**config.mk**
```make
export PLATFORM = ihp-sg13g2
export DESIGN_NAME = mem_response_router
export DESIGN_NICKNAME = d
export VERILOG_FILES = /design/src/rtl/mem_route_pkg.sv /design/src/rtl/mem_tag_fifo.sv /design/src/rtl/mem_response_router.sv
export SDC_FILE = /design/constraint.sdc
export NUM_CORES = 1
export LEC_CHECK = 0
export ABC_AREA = 1
export BUFFER_PORTS_ARGS = -buffer_cell sg13g2_buf_2
export CORE_ASPECT_RATIO = 0.6
export CORE_UTILIZATION = 48
export CTS_CLUSTER_DIAMETER = 120
export DETAILED_ROUTE_END_ITERATION = 12
export GPL_TIMING_DRIVEN = 0
export PLACE_DENSITY = 0.86
export SYNTH_ARGS = -nofsm -noshare
export SYNTH_HDL_FRONTEND = slang
export SYNTH_SLANG_ARGS = --single-unit
export TNS_END_PERCENT = 10
```
**constraint.sdc**
```tcl
create_clock -name clk -period 1.1 [get_ports clk]
set_input_delay 0.11 -clock clk [delete_from_list [all_inputs] [get_ports clk]]
set_output_delay 0.11 -clock clk [all_outputs]
set_load 0.02 [all_outputs]
```
**src/rtl/mem_route_pkg.sv**
```systemverilog
// Shared definitions for the crossbar return path: index widths, slave index type
// and the round-robin priority update used by both the crossbar and the router.
package mem_route_pkg;

   localparam int MAX_SIDX_W = 16;

   typedef logic [MAX_SIDX_W-1:0] slave_idx_t;

   // Index width for a port count; a single port still needs one bit.
   function automatic int sidx_w(input int ports);
      return (ports > 1) ? $clog2(ports) : 1;
   endfunction

   // Priority moves to the port just after the winner, wrapping at the port count.
   function automatic int next_priority(input int winner, input int ports);
      return (winner + 1 >= ports) ? 0 : winner + 1;
   endfunction

endpackage

```
**src/rtl/mem_tag_fifo.sv**
```systemverilog
// In-order tag FIFO for one memory master: records the slave index of every
// forwarded read so the matching response can be routed back.
module mem_tag_fifo #(
   parameter int WIDTH = 1,
   parameter int DEPTH = 4
) (
   input  logic             clk,
   input  logic             rst,
   input  logic             push_valid,
   output logic             push_ready,
   input  logic [WIDTH-1:0] push_data,
   output logic             pop_valid,
   input  logic             pop_ready,
   output logic [WIDTH-1:0] pop_data
);

   localparam int PTR_W = $clog2(DEPTH);
   localparam int CNT_W = PTR_W + 1;

   logic [WIDTH-1:0] mem [DEPTH];
   logic [PTR_W-1:0] wr_ptr_reg;
   logic [PTR_W-1:0] rd_ptr_reg;
   logic [CNT_W-1:0] count_reg;
   logic [CNT_W-1:0] count_next;
   logic             push_fire;
   logic             pop_fire;

   // Both flags come from the registered count only: no bypass, and a pop in
   // the same cycle never frees a slot for a push.
   assign push_ready = (count_reg != CNT_W'(DEPTH));
   assign pop_valid  = (count_reg != '0);
   assign push_fire  = push_valid && push_ready;
   assign pop_fire   = pop_valid && pop_ready;
   assign pop_data   = mem[rd_ptr_reg];

   always_comb begin
      count_next = count_reg;
      case ({push_fire, pop_fire})
         2'b10:   count_next = count_reg + 1'b1;
         2'b01:   count_next = count_reg - 1'b1;
         default: count_next = count_reg;
      endcase
   end

   always_ff @(posedge clk or negedge rst) begin
      if (!rst) begin
         wr_ptr_reg <= '0;
         rd_ptr_reg <= '0;
         count_reg  <= '0;
      end else begin
         if (push_fire) wr_ptr_reg <= wr_ptr_reg + 1'b1;
         if (pop_fire)  rd_ptr_reg <= rd_ptr_reg + 1'b1;
         count_reg <= count_next;
      end
   end

   always_ff @(posedge clk) begin
      if (push_fire) mem[wr_ptr_reg] <= push_data;
   end

endmodule

```
**src/rtl/mem_response_router.sv**
```systemverilog
// Return-path router: pops each master's tag FIFO on a response, arbitrates
// round-robin per destination slave and registers the winning beat.
module mem_response_router
   import mem_route_pkg::*;
#(
   parameter int SLAVE_PORTS  = 1,
   parameter int MASTER_PORTS = 1,
   parameter int DATA_WIDTH   = 32,
   parameter int DEPTH        = 4,
   parameter int ADDR_WIDTH   = 32,
   localparam int SIDX_W      = sidx_w(SLAVE_PORTS)
) (
   input  logic                           clk,
   input  logic                           rst,
   input  logic [MASTER_PORTS-1:0]        track_valid,
   output logic [MASTER_PORTS-1:0]        track_ready,
   input  logic [MASTER_PORTS*SIDX_W-1:0] track_slave,
   input  logic [MASTER_PORTS-1:0]        responses_valid,
   output logic [MASTER_PORTS-1:0]        responses_ready,
   input  logic [MASTER_PORTS*DATA_WIDTH-1:0] responses_data,
   output logic [SLAVE_PORTS-1:0]         returns_valid,
   input  logic [SLAVE_PORTS-1:0]         returns_ready,
   output logic [SLAVE_PORTS*DATA_WIDTH-1:0] returns_data,
   output logic [SLAVE_PORTS-1:0]         returns_read_enable,
   output logic [SLAVE_PORTS-1:0]         returns_write_enable,
   output logic [SLAVE_PORTS*ADDR_WIDTH-1:0] returns_addr
);

   localparam int MIDX_W = sidx_w(MASTER_PORTS);

   logic [SIDX_W-1:0]       head [MASTER_PORTS];
   logic [MASTER_PORTS-1:0] tag_avail;
   logic [DATA_WIDTH-1:0]   resp_data [MASTER_PORTS];
   logic [MASTER_PORTS-1:0] grant [SLAVE_PORTS];

   genvar gi;
   generate
      for (gi = 0; gi < MASTER_PORTS; gi++) begin : g_master
         assign resp_data[gi] = responses_data[gi*DATA_WIDTH +: DATA_WIDTH];

         mem_tag_fifo #(
            .WIDTH(SIDX_W),
            .DEPTH(DEPTH)
         ) u_tag_fifo (
            .clk       (clk),
            .rst       (rst),
            .push_valid(track_valid[gi]),
            .push_ready(track_ready[gi]),
            .push_data (track_slave[gi*SIDX_W +: SIDX_W]),
            .pop_valid (tag_avail[gi]),
            .pop_ready (responses_ready[gi]),
            .pop_data  (head[gi])
         );

         // An out-of-range tag would stall this master forever.
         a_tag_in_range: assert property (@(posedge clk) disable iff (!rst)
            (track_valid[gi] && track_ready[gi]) |->
            (slave_idx_t'(track_slave[gi*SIDX_W +: SIDX_W]) < slave_idx_t'(SLAVE_PORTS)));
      end
   endgenerate

   // A master's head tag selects exactly one slave, so at most one grant per master.
   always_comb begin
      responses_ready = '0;
      for (int j = 0; j < SLAVE_PORTS; j++) begin
         responses_ready = responses_ready | grant[j];
      end
   end

   generate
      for (gi = 0; gi < SLAVE_PORTS; gi++) begin : g_slave
         logic [MASTER_PORTS-1:0] cand;
         logic [MASTER_PORTS-1:0] grant_local;
         logic [MIDX_W-1:0]       prio_reg;
         logic [MIDX_W-1:0]       winner;
         logic                    found;
         logic                    load_en;
         logic                    out_valid_reg;
         logic [DATA_WIDTH-1:0]   out_data_reg;

         always_comb begin
            cand = '0;
            for (int i = 0; i < MASTER_PORTS; i++) begin
               cand[i] = responses_valid[i] && tag_avail[i] &&
                         (slave_idx_t'(head[i]) == slave_idx_t'(gi));
            end
         end

         // Scan from the highest offset down so the nearest candidate at or
         // after prio_reg is the one left standing.
         always_comb begin
            int idx;
            found  = 1'b0;
            winner = prio_reg;
            idx    = 0;
            for (int k = MASTER_PORTS - 1; k >= 0; k--) begin
               idx = (int'(prio_reg) + k) % MASTER_PORTS;
               if (cand[idx]) begin
                  found  = 1'b1;
                  winner = MIDX_W'(idx);
               end
            end
         end

         assign load_en = !out_valid_reg || returns_ready[gi];

         always_comb begin
            grant_local = '0;
            for (int i = 0; i < MASTER_PORTS; i++) begin
               grant_local[i] = found && load_en && (winner == MIDX_W'(i));
            end
         end

         assign grant[gi] = grant_local;

         always_ff @(posedge clk or negedge rst) begin
            if (!rst) begin
               out_valid_reg <= 1'b0;
               out_data_reg  <= '0;
               prio_reg      <= '0;
            end else if (load_en) begin
               if (found) begin
                  out_valid_reg <= 1'b1;
                  out_data_reg  <= resp_data[winner];
                  prio_reg      <= MIDX_W'(next_priority(int'(winner), MASTER_PORTS));
               end else begin
                  out_valid_reg <= 1'b0;
               end
            end
         end

         assign returns_valid[gi]                               = out_valid_reg;
         assign returns_data[gi*DATA_WIDTH +: DATA_WIDTH]       = out_data_reg;
         assign returns_read_enable[gi]                         = 1'b0;
         assign returns_write_enable[gi]                        = 1'b0;
         assign returns_addr[gi*ADDR_WIDTH +: ADDR_WIDTH]       = '0;
      end
   endgenerate

endmodule

```
=== Word level (Yosys, flattened, before mapping) ===
Memories as Yosys holds them, arrays and structs flattened.
Index checks and enable logic that the tools add are counted.

* Register bits after elaboration: 41
* Bits in writable memories: 4
* Input bits: 38
* Output and inout port bits: 69
* Logic and storage cells: 38
* Memories: 1

* $add $sub $neg: 5
* Order comparisons: 2
* Eq/ne operators: 3
* Muxes and demuxes: 8
* Bitwise operators: 2
* Reductions and logical operators: 11

{| class="wikitable"
|+ Memory list
! name !! depth !! width !! rd ports !! clocked after Yosys merged registers in !! wr ports !! line !! RTL
|-
| g_master[0].u_tag_fifo.mem || 4 || 1 || 1 || 0 || 1 || mem_tag_fifo.sv:20 || <nowiki>logic [WIDTH-1:0] mem [DEPTH];</nowiki>
|}

{| class="wikitable"
|+ Operators with widths
! operator !! number
|-
| $mux 32 || 1
|-
| $logic_and 1x1->1 || 6
|-
| $mux 1 || 6
|-
| $pmux 3 s2 || 1
|-
| $add 2x1->2 const B || 2
|-
| $add 3x1->3 const B || 1
|-
| $ne 3x3->1 const B || 1
|-
| $reduce_bool 3->1 || 1
|-
| $sub 3x1->3 const B || 1
|-
| $add 1x1->2 const B || 1
|-
| $eq 2x1->1 const B || 1
|-
| $eq 2x2->1 const B || 1
|-
| $ge 2x1->1 const B || 1
|-
| $not 1->1 || 2
|-
| $reduce_and 2->1 || 1
|-
| $reduce_bool 2->1 || 1
|-
| $logic_not 1->1 || 1
|-
| $logic_or 1x1->1 || 1
|-
| $lt 1x1->1 const B || 1
|}

=== Longest topological paths before layout ===
Gate-level depths: netlist of the first run.

* Depth in word-level cells: 9
* Mapped depth: 10

=== Modules after synthesis ===
A second synthesis of the first run with hierarchy kept.

* Cells, all modules: 247
* Area, all modules: 4066.0 um^2

{| class="wikitable"
|+ Modules (own cells, without submodules)
! module !! instances !! cells each !! area an instance (um^2)
|-
| mem_response_router || 1 || 182 || 3046.4
|-
| mem_tag_fifo || 1 || 65 || 1019.7
|}

=== Worst setup path before layout of the first run ===
Ideal clock, no wire load.

* Kind: flip-flop to flip-flop
* Start: reg g_master[0].u_tag_fifo.count_reg[0]
* End: reg g_master[0].u_tag_fifo.count_reg[0]
* Arrival time: 0.857 ns
* Path slack: 0.119 ns
* Stages on the path, launching flop included: 8
* Buffers on the path: 0
* Clock period less this slack: 0.981 ns
* Cells stage by stage: dfrbpq_1 -> nor2_2 -> nand2_1 -> nand2_1 -> inv_1 -> nand2_2 -> nand2_1 -> xor2_1

* Elaborated cells between the ends (all ways): 17

{| class="wikitable"
|+ RTL lines
! element !! line !! RTL
|-
| start: declaration || mem_tag_fifo.sv:23 || <nowiki>logic [CNT_W-1:0] count_reg;</nowiki>
|-
| start signal: assignment || mem_tag_fifo.sv:53 || <nowiki>count_reg <= count_next;</nowiki>
|-
| $ne 3x3->1 (*) || mem_tag_fifo.sv:30 || <nowiki>assign push_ready = (count_reg != CNT_W'(DEPTH));</nowiki>
|-
| named net track_ready || mem_response_router.sv:16 || <nowiki>output logic [MASTER_PORTS-1:0] track_ready,</nowiki>
|-
| $logic_and 1x1->1 (*) || mem_tag_fifo.sv:32 || <nowiki>assign push_fire = push_valid && push_ready;</nowiki>
|-
| $eq 2x1->1 / $eq 2x2->1 (equally long branches) || mem_tag_fifo.sv:38 || <nowiki>case ({push_fire, pop_fire})</nowiki>
|-
| $pmux 3 s2 / $reduce_bool 2->1 (equally long branches) || - ||
|}

The timed path passes the listed nets; every way through them passes the cells marked *.
A chain may end at the register's enable or synchronous reset.

=== Worst setup path in the final report of the first run ===
* Start: reg g_master[0].u_tag_fifo.rd_ptr_reg[0]
* End: reg g_slave[0].out_data_reg[25] (netlist: returns_data[25])

* Cells in the longest elaborated chain, start to end: 5

{| class="wikitable"
|+ RTL lines
! element !! line !! RTL
|-
| start: declaration || mem_tag_fifo.sv:22 || <nowiki>logic [PTR_W-1:0] rd_ptr_reg;</nowiki>
|-
| start signal: assignment || mem_tag_fifo.sv:52 || <nowiki>if (pop_fire) rd_ptr_reg <= rd_ptr_reg + 1'b1;</nowiki>
|-
| $mem_v2 4x1 || - ||
|-
| $not 1->1 || mem_response_router.sv:85 || <nowiki>(slave_idx_t'(head[i]) == slave_idx_t'(gi));</nowiki>
|-
| $logic_and 1x1->1 || mem_response_router.sv:84 || <nowiki>cand[i] = responses_valid[i] && tag_avail[i] &&</nowiki>
|-
| $mux 1 || mem_response_router.sv:98 || <nowiki>if (cand[idx]) begin</nowiki>
|-
| $reduce_and 2->1 (no source line) || - ||
|-
| end signal: assignment || mem_response_router.sv:124 || <nowiki>out_data_reg <= resp_data[winner];</nowiki>
|-
| end: declaration || mem_response_router.sv:79 || <nowiki>logic [DATA_WIDTH-1:0] out_data_reg;</nowiki>
|}

Every way passes these cells.

==> results of run 1 <==
## stage by stage
| stage | power [mW] | setup TNS [ns] | std cells |
|---|---|---|---|
| 6_report | 7.326 | -1.019 | 327 |
| 2_1_floorplan | 5.342 | 0 | 217 |
| 3_5_place_dp | 6.217 | -17.21 | 300 |
| 4_1_cts | 7.266 | -0.9703 | 323 |
| 5_1_grt | 7.692 | -4.231 | 327 |
| 3_3_place_gp | 6.082 | 0 | 289 |
## cell families (layout without fill, tap and decap cells)
group	after synthesis	in the layout
simple gates	40	40
other cells	2	38
flops	44	44
compound gates	7	7
buf+inv	50	160
xor+xnor	6	6
mux	32	32
## where the power goes
part	internal (mW)	switching, mW
clock	0.311	0.347
sequential	3.30	0.281
combinational	1.73	1.35
## per-layer routing
metal	vias up	part of all wire [%]	routed length [µm]
Metal5	-	0	0
Metal4	0	0.76	60
Metal3	14	49	3839
Metal2	604	50	3952
Metal1	841	-	-
## worst register-to-register path, stage delays in order, from the launching register on
cell and delay [ns]:
dfrbpq_2 0.21, nor2_2 0.07, inv_2 0.03, nor2b_2 0.08, nor2_2 0.05, nand3_1 0.11, buf_8 0.11, buf_16 0.08
buf_16 0.08, buf_16 0.07, mux2_1 0.14
## layout make-up
cell class / count / area share (%)
clock inverter: 4 / 0.4211
tie: 38 / 5.333
inverter: 12 / 1.333
sequential: 44 / 41.82
multi-input combinational: 85 / 21.23
buffer: 38 / 7.860
timing repair buffer: 97 / 19.47
clock buffer: 9 / 2.526
## layout by cell type, fill, tap and decap left out, types with 2 or more instances in the layout
cell,count
buf_16,7
nor2_2,3
o21ai_1,5
nor3_2,2
nand2_2,5
buf_1,52
nor2b_1,2
dfrbpq_2,4
nand2_1,16
buf_2,74
nand3_1,6
tielo,34
tiehi,4
buf_4,9
inv_2,2
buf_8,2
inv_1,14
dfrbpq_1,40
mux2_2,4
a21oi_1,2
mux2_1,28
nor2_1,4
xnor2_1,5
## final timing paths
path	from	endpoint	cells past startpoint
min in group asynchronous	rst	returns_data[2]	3
hold reg to reg	g_master[0].u_tag_fifo.wr_ptr_reg[0]	g_master[0].u_tag_fifo.wr_ptr_reg[0]	1
setup / recovery	g_master[0].u_tag_fifo.rd_ptr_reg[0]	returns_data[25]	10
hold / removal	responses_data[13]	returns_data[13]	2
max in group asynchronous	rst	returns_data[30]	4
setup reg to reg	g_master[0].u_tag_fifo.rd_ptr_reg[0]	returns_data[25]	10
## what timing repair did
item	in CTS	in global routing
pin swaps	4	2
gates resized for setup	23	5
setup endpoints to repair	37	42
gates cloned	0	0
setup buffers	10	4
==> metrics.md, run 1 <==
| Metric | Value |
|---|---|
| Final ANT Viol Nets | 0 |
| Sequential cell area fraction in the yosys report | between 50% and 60% |
| Vias per cell | 4.462 |
| Die W | ~150 µm |
| Failing checks | negative setup slack |
| GRT overflow | 0 |
| Mux cell area share after synthesis | approximately 16% |
| CP top delay family | buffers and inverters |
| Metal2 Use GR | 15.51% |
| Largest register FFs | 32 |
| CTS Hold Bufs | 0 |
| DR WL/cell | 24.01 µm |
| Synth area leader | dfrbpq_1 |
| Slew headroom | between 90 and 100% |
| Initial drt markers | 57 |
| Post-route clock skew | approximately 0.0065 ns |
| Die area | 15340 µm² |
| GR Util Metal4 | less than 1% |
| HPWL Detailed | ~6300 µm |
| Antenna diode count | 0 |
| Crit path max fanout | 8 |
| Fin worst setup slack | -0.05523 ns |
| PortBufs | slightly above 70 |
| Worst EP required | roughly 1.2 ns |
| Largest net degree at the start of global routing | 9 |
| Reg clk slew, reported paths | about 0.040 ns |
| XOR/XNOR share of the synthesized area | about 2.3% |
| Post-Route WL | around 8000 µm |
| Ys Warns | 1 |
| Crit path max-delay cell type | dfrbpq_2 |
| Max Fclk | about 870 MHz |
| Mean area per synthesized cell | 20.56 µm² |
| Netlist cell types | 21 |
| Post-synthesis compound-gate area fraction | under 10% |
| Main combinational cell family by area after synthesis | multiplexers |
| Critical Path, Cell by Cell | nor2_2, inv_2, nor2b_2, nor2_2, nand3_1, buf_8, buf_16, buf_16, buf_16, mux2_1 |
| Final core utilization | ~70% |
| FF/Latch Area | 2163 µm² |
| Tap cell count | 0 |
| Max-fanout violation count | 0 |
| Num ports | 107 |
| Area grow syn2layout | 38.96% |
| Worst hold path type | in2reg |
| CP Capture Type | flip-flop |
| Standby leakage power | about 170 nW |
| Hold Vio Cnt, Final | 0 |
| # clock sinks | 44 |
| Top-count cell post-synth | dfrbpq_1 |
| Clk buf depth | 2 |
| Area contributors post-synth | dfrbpq_1 (58%), mux2_1 (14%), buf_1 (6.6%), nand2_1 (3.9%), buf_16 (3.7%) |
| Post-Synthesis Cells | around 180 |
| CP Class | reg2reg |
| Peak VDD IR | around 17000 µV |
| GR Layer Usage Metal3 | 12.72% |
| Core area | 7279 µm² |
| Synth Cell Area | around 3700 µm² |
| Die H | 103.2 µm |
| RSZ-0062 raised after global routing | true |
| Max Slew Vio Count | 0 |
| Clock root buffer | buf_4 |
| Multi-input gate area | about 1100 µm² |
| Hold slack | 0.07222 ns |
| DR vias | 1459 |
| Buf+Inv Stages, Crit Path | 5 |
| R2r setup slk | -0.06 ns |
| CP dominant cell by count | buf_16 |
| Top_reg_cell synth | dfrbpq_1 |
| Initial antenna violation count | 0 |
| Tcrit/Tclk final | 105.0% |
| Share of cells above drive strength 1 | about a third |
| Row cnt | 17 |
| CTS tree | built |
| Busiest grt layer | Metal2 |
| Filler cells | 338 |
| Post-route cell area | between 5000 and 6000 µm² |
| DRC errors left | 0 |
| CP startpoint kind | flip-flop |
| Max incr delay on CP | approximately 0.21 ns |
| Outcome | finished with violations |
| Simple-Gate Fraction of Synth Area | 9.166% |
| Min Tclk post-route | ~1.2 ns |
| DP Worst Slack | -0.6026 ns |
| Clock Latency Late Sink | approximately 0.23 ns |
| Drt pass-1 iters | 3 |
| Nets | ~360 |
| CTS Buf Count | 9 |
| Least-Margin Pin Slew | roughly 0.23 ns |
| Max cap viols | 0 |
| H-tree Lvls | 3 |
| Post-place instance area | roughly 4700 µm² |
| Placer Congestion | about 0.51 |
| CP arrival | approximately 1.3 ns |
| Synth top cells by count | dfrbpq_1 (44), buf_1 (34), mux2_1 (28), nand2_1 (20), inv_1 (12) |
| Synth top area share | 57.92% |
| Total track usage | ~7% |
| Synth Register Bits | 44 |
| Global-route wire length before repair | 11580 µm |
| Initial core utilization | 51.12% |
| Final setup fails | 33 |
| Vias in the first global route | ~1700 |
| PwrDens | about 1400 nW/µm² |
No activity file was read; power rests on OpenSTA's default activity.
==> run 2: changes to the inputs <==
- CELL_PAD_IN_SITES_DETAIL_PLACEMENT: not set -> 1
- CELL_PAD_IN_SITES_GLOBAL_PLACEMENT: not set -> 2
- CORE_UTILIZATION: 48 -> 30
- PLACE_DENSITY: 0.86 -> 0.84
==> run 2 against run 1 <==
Effect of this change: the flow now finishes without violations; combinational power shrank 4%; core utilization fell by 28 points; hold slack better by 0.059 ns; flip-flop and latch count unchanged; count of clock-buffer cells in the layout did not move; final area rose by 0.21%; sequential power hardly changed; first-iteration DRC count fell by 32%; routed wire length grew 7.7%; cell count shrank 1.5%; fmax rose by 6.9%; critical path depth fell by 1.
==> metrics.md, run 2 (synthesized netlist as in run 1, its figures left out) <==
| Metric | Value |
|---|---|
| Outcome | complete, no violations |
| Worst R2R Start | g_master[0].u_tag_fifo.rd_ptr_reg[0] |
| Final setup fails | 0 |
| Placer Congestion | between 0.5 and 0.6 |
| Worst hold path type | in2reg |
| Largest net degree at the start of global routing | 9 |
| Max Slew Vio Count | 0 |
| Clock Latency Late Sink | between 0.15 and 0.2 ns |
| Post-Route WL | about 8500 µm |
| Max cap viols | 0 |
| Crit path max fanout | 8 |
| PwrDens | between 1000 and 1500 nW/µm² |
| CTS tree | built |
| CP startpoint kind | flip-flop |
| Post-route cell area | between 5000 and 6000 µm² |
| Antenna diode count | 0 |
| Area grow syn2layout | 39.25% |
| Nets | between 300 and 400 |
| Max-fanout violation count | 0 |
| Least-Margin Pin Slew | about 0.25 ns |
| Worst EP required | between 1 and 1.5 ns |
| Worst Hold Path EP | returns_data[10] |
| CP arrival | ~1.1 ns |
| Die W | ~180 µm |
| Hold Path Stages | 2 |
| GRT overflow | 0 |
| CTS Hold Bufs | 0 |
| Min-delay src | responses_data[10] |
| Tcrit/Tclk final | 98.24% |
| Commonest cells after routing, fill and taps aside | buf_2 (76), buf_1 (46), dfrbpq_1 (41), tielo (34), mux2_1 (28) |
| Post-place instance area | approximately 4700 µm² |
| Reg clk slew, reported paths | approximately 0.03 ns |
| DP Worst Slack | -0.6053 ns |
| PortBufs | just over 70 |
| DR vias | roughly 1500 |
| Reg2reg end | returns_data[24] |
| Final setup TNS | 0 ns |
| Path depth of the worst reg2reg path | 9 |
| Tap cell count | 0 |
| Share of cells above drive strength 1 | 35.09% |
| Hold Vio Cnt, Final | 0 |
| Drt pass-1 iters | 4 |
| R2r setup slk | just under 0.02 ns |
| Crit path from | g_master[0].u_tag_fifo.rd_ptr_reg[0] |
| Hold slack | 0.1312 ns |
| Fin worst setup slack | 0.01941 ns |
| CP Capture Type | flip-flop |
| Peak VDD IR | about 11000 µV |
| Post-route clock skew | about 0.0040 ns |
| Standby leakage power | ~430 nW |
| Clk buf depth | 2 |
| Min Tclk post-route | between 1 and 1.5 ns |
| Max Fclk | between 900 and 1000 MHz |
| Final ANT Viol Nets | 0 |
| Num ports | 107 |
| Initial antenna violation count | 0 |
| Vias in the first global route | ~1800 |
| Die area | approximately 22000 µm² |
| DRC errors left | 0 |
| Total track usage | under 10% |
| Die H | 121.3 µm |
| DR WL/cell | 26.25 µm |
| HPWL Detailed | ~7000 µm |
| CTS Buf Count | 9 |
| Vias per cell | 4.640 |
| Clock root buffer | buf_8 |
| Initial drt markers | 39 |
| Slew headroom | roughly nine tenths |
| Core area | about 12000 µm² |
| RSZ-0062 raised after global routing | true |
| Global-route wire length before repair | ~12000 µm |
| Commonest non-fill, non-tap cell in the layout | buf_2 |
| Initial core utilization | 31.18% |
| H-tree Lvls | 3 |
| Row cnt | 22 |
| # clock sinks | 44 |
| Largest register FFs | 32 |
| CP Class | reg2reg |
-- run 2: cell types whose count changed in the layout (fill, tap and decap cells not counted), moves of 2 or more --
cell / change
buf_2: +2
buf_8: +9
buf_1: -6
buf_4: -9
-- run 2: final cells by class --
class,count,area [µm²]
fillers,834,6753
flip-flops and latches,44,2161
multi-input cells,85,1101
repair buffers,92,936.2
plain buffers,38,406.4
tie cells,38,275.8
clock buffers,9,212.3
inverters,12,67.13
clock inverters,4,21.77
-- run 2: worst max-delay path by stage --
stage	end	slack, ns	depth (start not counted)
final	returns_data[24]	0.02	9
after global routing	returns_data[24]	-0.06	9
after floorplan	g_master[0].u_tag_fifo.count_reg[0]	0.12	7
after detailed placement	returns_data[18]	-0.61	10
after global placement	returns_data[16]	0.04	7
after CTS	responses_ready	-0.04	6
-- run 2: worst max-delay path, cell delays in order, from the launching register on --
cell	delay, ns
dfrbpq_2	0.21
nor2_2	0.07
inv_1	0.04
nor2b_2	0.08
nor2_2	0.04
nand3_1	0.10
buf_8	0.13
buf_16	0.08
buf_16	0.07
mux2_1	0.13
-- run 2: report_power, final --
group / total (mW) / internal [mW] / switching (mW)
Combinational: 2.95 / 1.67 / 1.28
Sequential: 3.61 / 3.31 / 0.295
Clock: 1.03 / 0.612 / 0.413
Total: 7.58 / 5.59 / 1.99
-- run 2: per-stage QoR --
step	util, %	std cells	power [mW]
detailed placement	39.45	299	6.238
global route	43.42	322	7.982
CTS	43.33	319	7.653
floorplan	-	217	5.342
global placement	38.84	289	6.125
finish	43.42	322	7.578
-- run 2: timing repair --
item / CTS / global route
pin swaps: 2 / 2
resized for setup: 26 / 5
setup endpoints to repair: 38 / 40
setup buffers: 7 / 4
-- run 2: per-layer routing --
| layer | wire, µm | share of wire [%] | track usage [%] | vias to the layer above |
|---|---|---|---|---|
| Metal1 | - | - | - | 830 |
| Metal2 | 4319 | 51 | 12.35 | 660 |
| Metal3 | 4078 | 48 | 9.377 | 4 |
| Metal4 | 57 | 0.67 | 0 | 0 |
| Metal5 | 0 | 0 | 0 | - |
==> run 3: changes to the inputs <==
- ABC_AREA: 1 -> not set
- SYNTH_HIERARCHICAL: not set -> 1
==> run 3 against run 2 <==
Effect of this change: the flow now finishes with violations (negative setup slack); via count down 2.9%; sequential share of layout area is 0.34 points higher; largest cell class unchanged; fmax shrank 20%; synthesized area decreased by 4.0%; hold slack lost 0.039 ns; synthesized cell count shrank 13%; highest routed layer unchanged; count of clock-buffer cells in the layout is the same; clock power hardly changed; critical path type unchanged.
==> metrics.md, run 3 <==
| Metric | Value |
|---|---|
| Worst EP required | between 1 and 1.5 ns |
| Clk buf depth | 2 |
| Share of cells above drive strength 1 | between 30 and 40% |
| DR vias | 1450 |
| Die area | approximately 21000 µm² |
| Global-route wire length before repair | ~13000 µm |
| CP arrival | about 1.4 ns |
| Post-Synthesis Cells | about 160 |
| # clock sinks | 44 |
| Combinational power share | 38.8% |
| CTS Buf Count | 9 |
| HPWL Detailed | 6953 µm |
| Vias per cell | 4.708 |
| Reg clk slew, reported paths | 0.03 ns |
| Crit path from | g_master[0].u_tag_fifo/rd_ptr_reg[0] |
| Synth top area share | slightly above 60% |
| Synth Register Bits | 44 |
| Final ANT Viol Nets | 0 |
| Max cap viols | 0 |
| Min-delay src | returns_ready |
| Buf+Inv Stages, Crit Path | 3 |
| Vias in the first global route | 1659 |
| Crit path max fanout | 8 |
| Netlist cell types | 27 |
| Sequential share of power | 47.8% |
| Die H | between 100 and 150 µm |
| Synth top cells by count | dfrbpq_1 (44), buf_1 (34), mux2_1 (33), nand2_1 (5), xnor2_1 (4) |
| H-tree Lvls | 3 |
| Die W | around 180 µm |
| Max-fanout violation count | 0 |
| Tcrit/Tclk final | 123.4% |
| Standby leakage power | just under 400 nW |
| Largest register FFs | 32 |
| Psw | between 1.5 and 2 mW |
| Synth area leader | dfrbpq_1 |
| Row cnt | 21 |
| Final setup fails | 39 |
| Crit path max-delay cell type | mux4_1 |
| Hold slack | between 0.09 and 0.1 ns |
| Filler cells | 742 |
| Worst hold path type | in2reg |
| CTS Hold Bufs | 0 |
| GRT overflow | 0 |
| Worst R2R Start | g_master[0].u_tag_fifo/rd_ptr_reg[0] |
| Initial drt markers | 65 |
| Top-count cell post-synth | dfrbpq_1 |
| Clock root buffer | buf_8 |
| Core area | 11130 µm² |
| Max Fclk | roughly 740 MHz |
| Initial antenna violation count | 0 |
| DRC errors left | 0 |
| Top_reg_cell synth | dfrbpq_1 |
| Slew headroom | 90.19% |
| Num ports | ~110 |
| CTS tree | built |
| Area grow syn2layout | 43.95% |
| Critical Path, Cell by Cell | mux4_1, nand3b_1, buf_2, a21oi_2, buf_8, buf_16, xor2_1, nand2_2, xnor2_1 |
| Largest net degree at the start of global routing | 9 |
| Max Slew Vio Count | 0 |
| Nets | ~340 |
| Placer Congestion | between 0.5 and 0.6 |
| Switch share | 26.18% |
| Drt pass-1 iters | 4 |
| Area contributors post-synth | dfrbpq_1 (60%), mux2_1 (17%), buf_1 (6.9%), buf_8 (2.0%), mux2_2 (1.7%) |
| Outcome | finished with violations |
| Failing checks | negative setup slack |
| Commonest non-fill, non-tap cell in the layout | buf_2 |
| Mean area per synthesized cell | between 20 and 25 µm² |
| Clock Latency Late Sink | about 0.17 ns |
| Peak VDD IR | between 9000 and 10000 µV |
| CP top delay family | buffers and inverters |
| Initial core utilization | ~32% |
| Ys Warns | 4 |
| Hold Vio Cnt, Final | 0 |
| Commonest cells after routing, fill and taps aside | buf_2 (76), buf_1 (54), dfrbpq_1 (41), tielo (34), mux2_1 (33) |
| Post-route clock skew | roughly 0.003 ns |
| Min Tclk post-route | between 1 and 1.5 ns |
| Least-Margin Pin Slew | between 0.2 and 0.25 ns |
| DP Worst Slack | -0.7374 ns |
| PortBufs | 72 |
| DR WL/cell | 28.63 µm |
| Sequential cell area fraction in the yosys report | roughly 60% |
| CP Capture Type | flip-flop |
| Post-Route WL | between 8000 and 9000 µm |
| RSZ-0062 raised after global routing | true |
| CP startpoint kind | flip-flop |
| Tap cell count | 0 |
| Synth Cell Area | approximately 3600 µm² |
| Max incr delay on CP | about 0.22 ns |
| Int Power | approximately 5.6 mW |
| Total track usage | between 5 and 6% |
| Clock network power share | 13.4% |
| CP Class | reg2reg |
| PwrDens | between 1000 and 1500 nW/µm² |
| Fin worst setup slack | -0.2578 ns |
| Antenna diode count | 0 |
run 3: cell count changes after synthesis, sizes merged, moves of 4 or more:
cell,previous run,this run
nand2,21,6
nor2,7,2
nand3,6,2
mux2,32,36
inv,12,3
run 3: final timing paths:
path,end,slack (ns),cells after the start
setup / recovery,g_master[0].u_tag_fifo/count_reg[0],-0.26,9
hold / removal,returns_valid,0.09,2
setup reg to reg,g_master[0].u_tag_fifo/count_reg[0],-0.26,9
hold reg to reg,g_master[0].u_tag_fifo/rd_ptr_reg[1],0.29,1
max in group asynchronous,returns_data[21],0.42,3
min in group asynchronous,g_master[0].u_tag_fifo/count_reg[0],0.38,2
run 3: layout make-up:
| type | instances | area (µm²) | share of cell area (%) |
|---|---|---|---|
| timing repair buffer | 101 | 1040 | 20.23 |
| inverter | 3 | 16.33 | 0.3177 |
| multi-input combinational | 72 | 1074 | 20.90 |
| clock buffer | 9 | 212.3 | 4.130 |
| sequential | 44 | 2161 | 42.04 |
| buffer | 37 | 339.3 | 6.601 |
| clock inverter | 4 | 21.77 | 0.4236 |
| tie | 38 | 275.8 | 5.365 |
run 3: worst register-to-register path, stage by stage (launching register included):
cell and delay, ns:
dfrbpq_2 0.20, mux4_1 0.22, nand3b_1 0.14, buf_2 0.12, a21oi_2 0.11, buf_8 0.11
buf_16 0.07, xor2_1 0.12, nand2_2 0.07, xnor2_1 0.09
run 3: timing repair:
item                       CTS  global route
gates resized for setup     20             7
setup endpoints to repair   38            39
setup buffers               15             3
pin swaps                    3             4
run 3: power groups by stage:
stage / registers [mW] / clock network [mW] / logic (mW)
2_1_floorplan: 3.93 / 0 / 1.25
3_3_place_gp: 3.62 / 0 / 2.34
3_5_place_dp: 3.64 / 0 / 2.42
4_1_cts: 3.63 / 1.05 / 2.83
5_1_grt: 3.71 / 1.13 / 3.16
6_report: 3.64 / 1.02 / 2.95
run 3: cells by family after synthesis:
group	share of synthesized area [%]
compound gates	2.490
xor+xnor	2.439
buf+inv	9.350
flops	60.37
mux	19.51
other cells	0.4065
simple gates	5.437
run 3: stage by stage:
step	power [mW]	utilization (%)	area (µm²)	instances	setup TNS, ns
floorplan	5.179	-	3837	194	-2.177
global placement	5.961	40.36	4491	266	-7.589
detailed placement	6.061	41.08	4570	277	-16.56
CTS	7.521	45.52	5064	305	-3.953
global route	8.001	46.20	5140	308	-10.17
finish	7.610	46.20	5140	308	-7.906
run 3: per-layer routing:
metal	routed length, µm	up-vias	track usage, %	share of wire [%]
Metal2	4308	641	12.65	49
Metal4	43	0	0	0.49
Metal3	4465	6	10.41	51
Metal1	-	803	-	-
Metal5	0	-	0	0
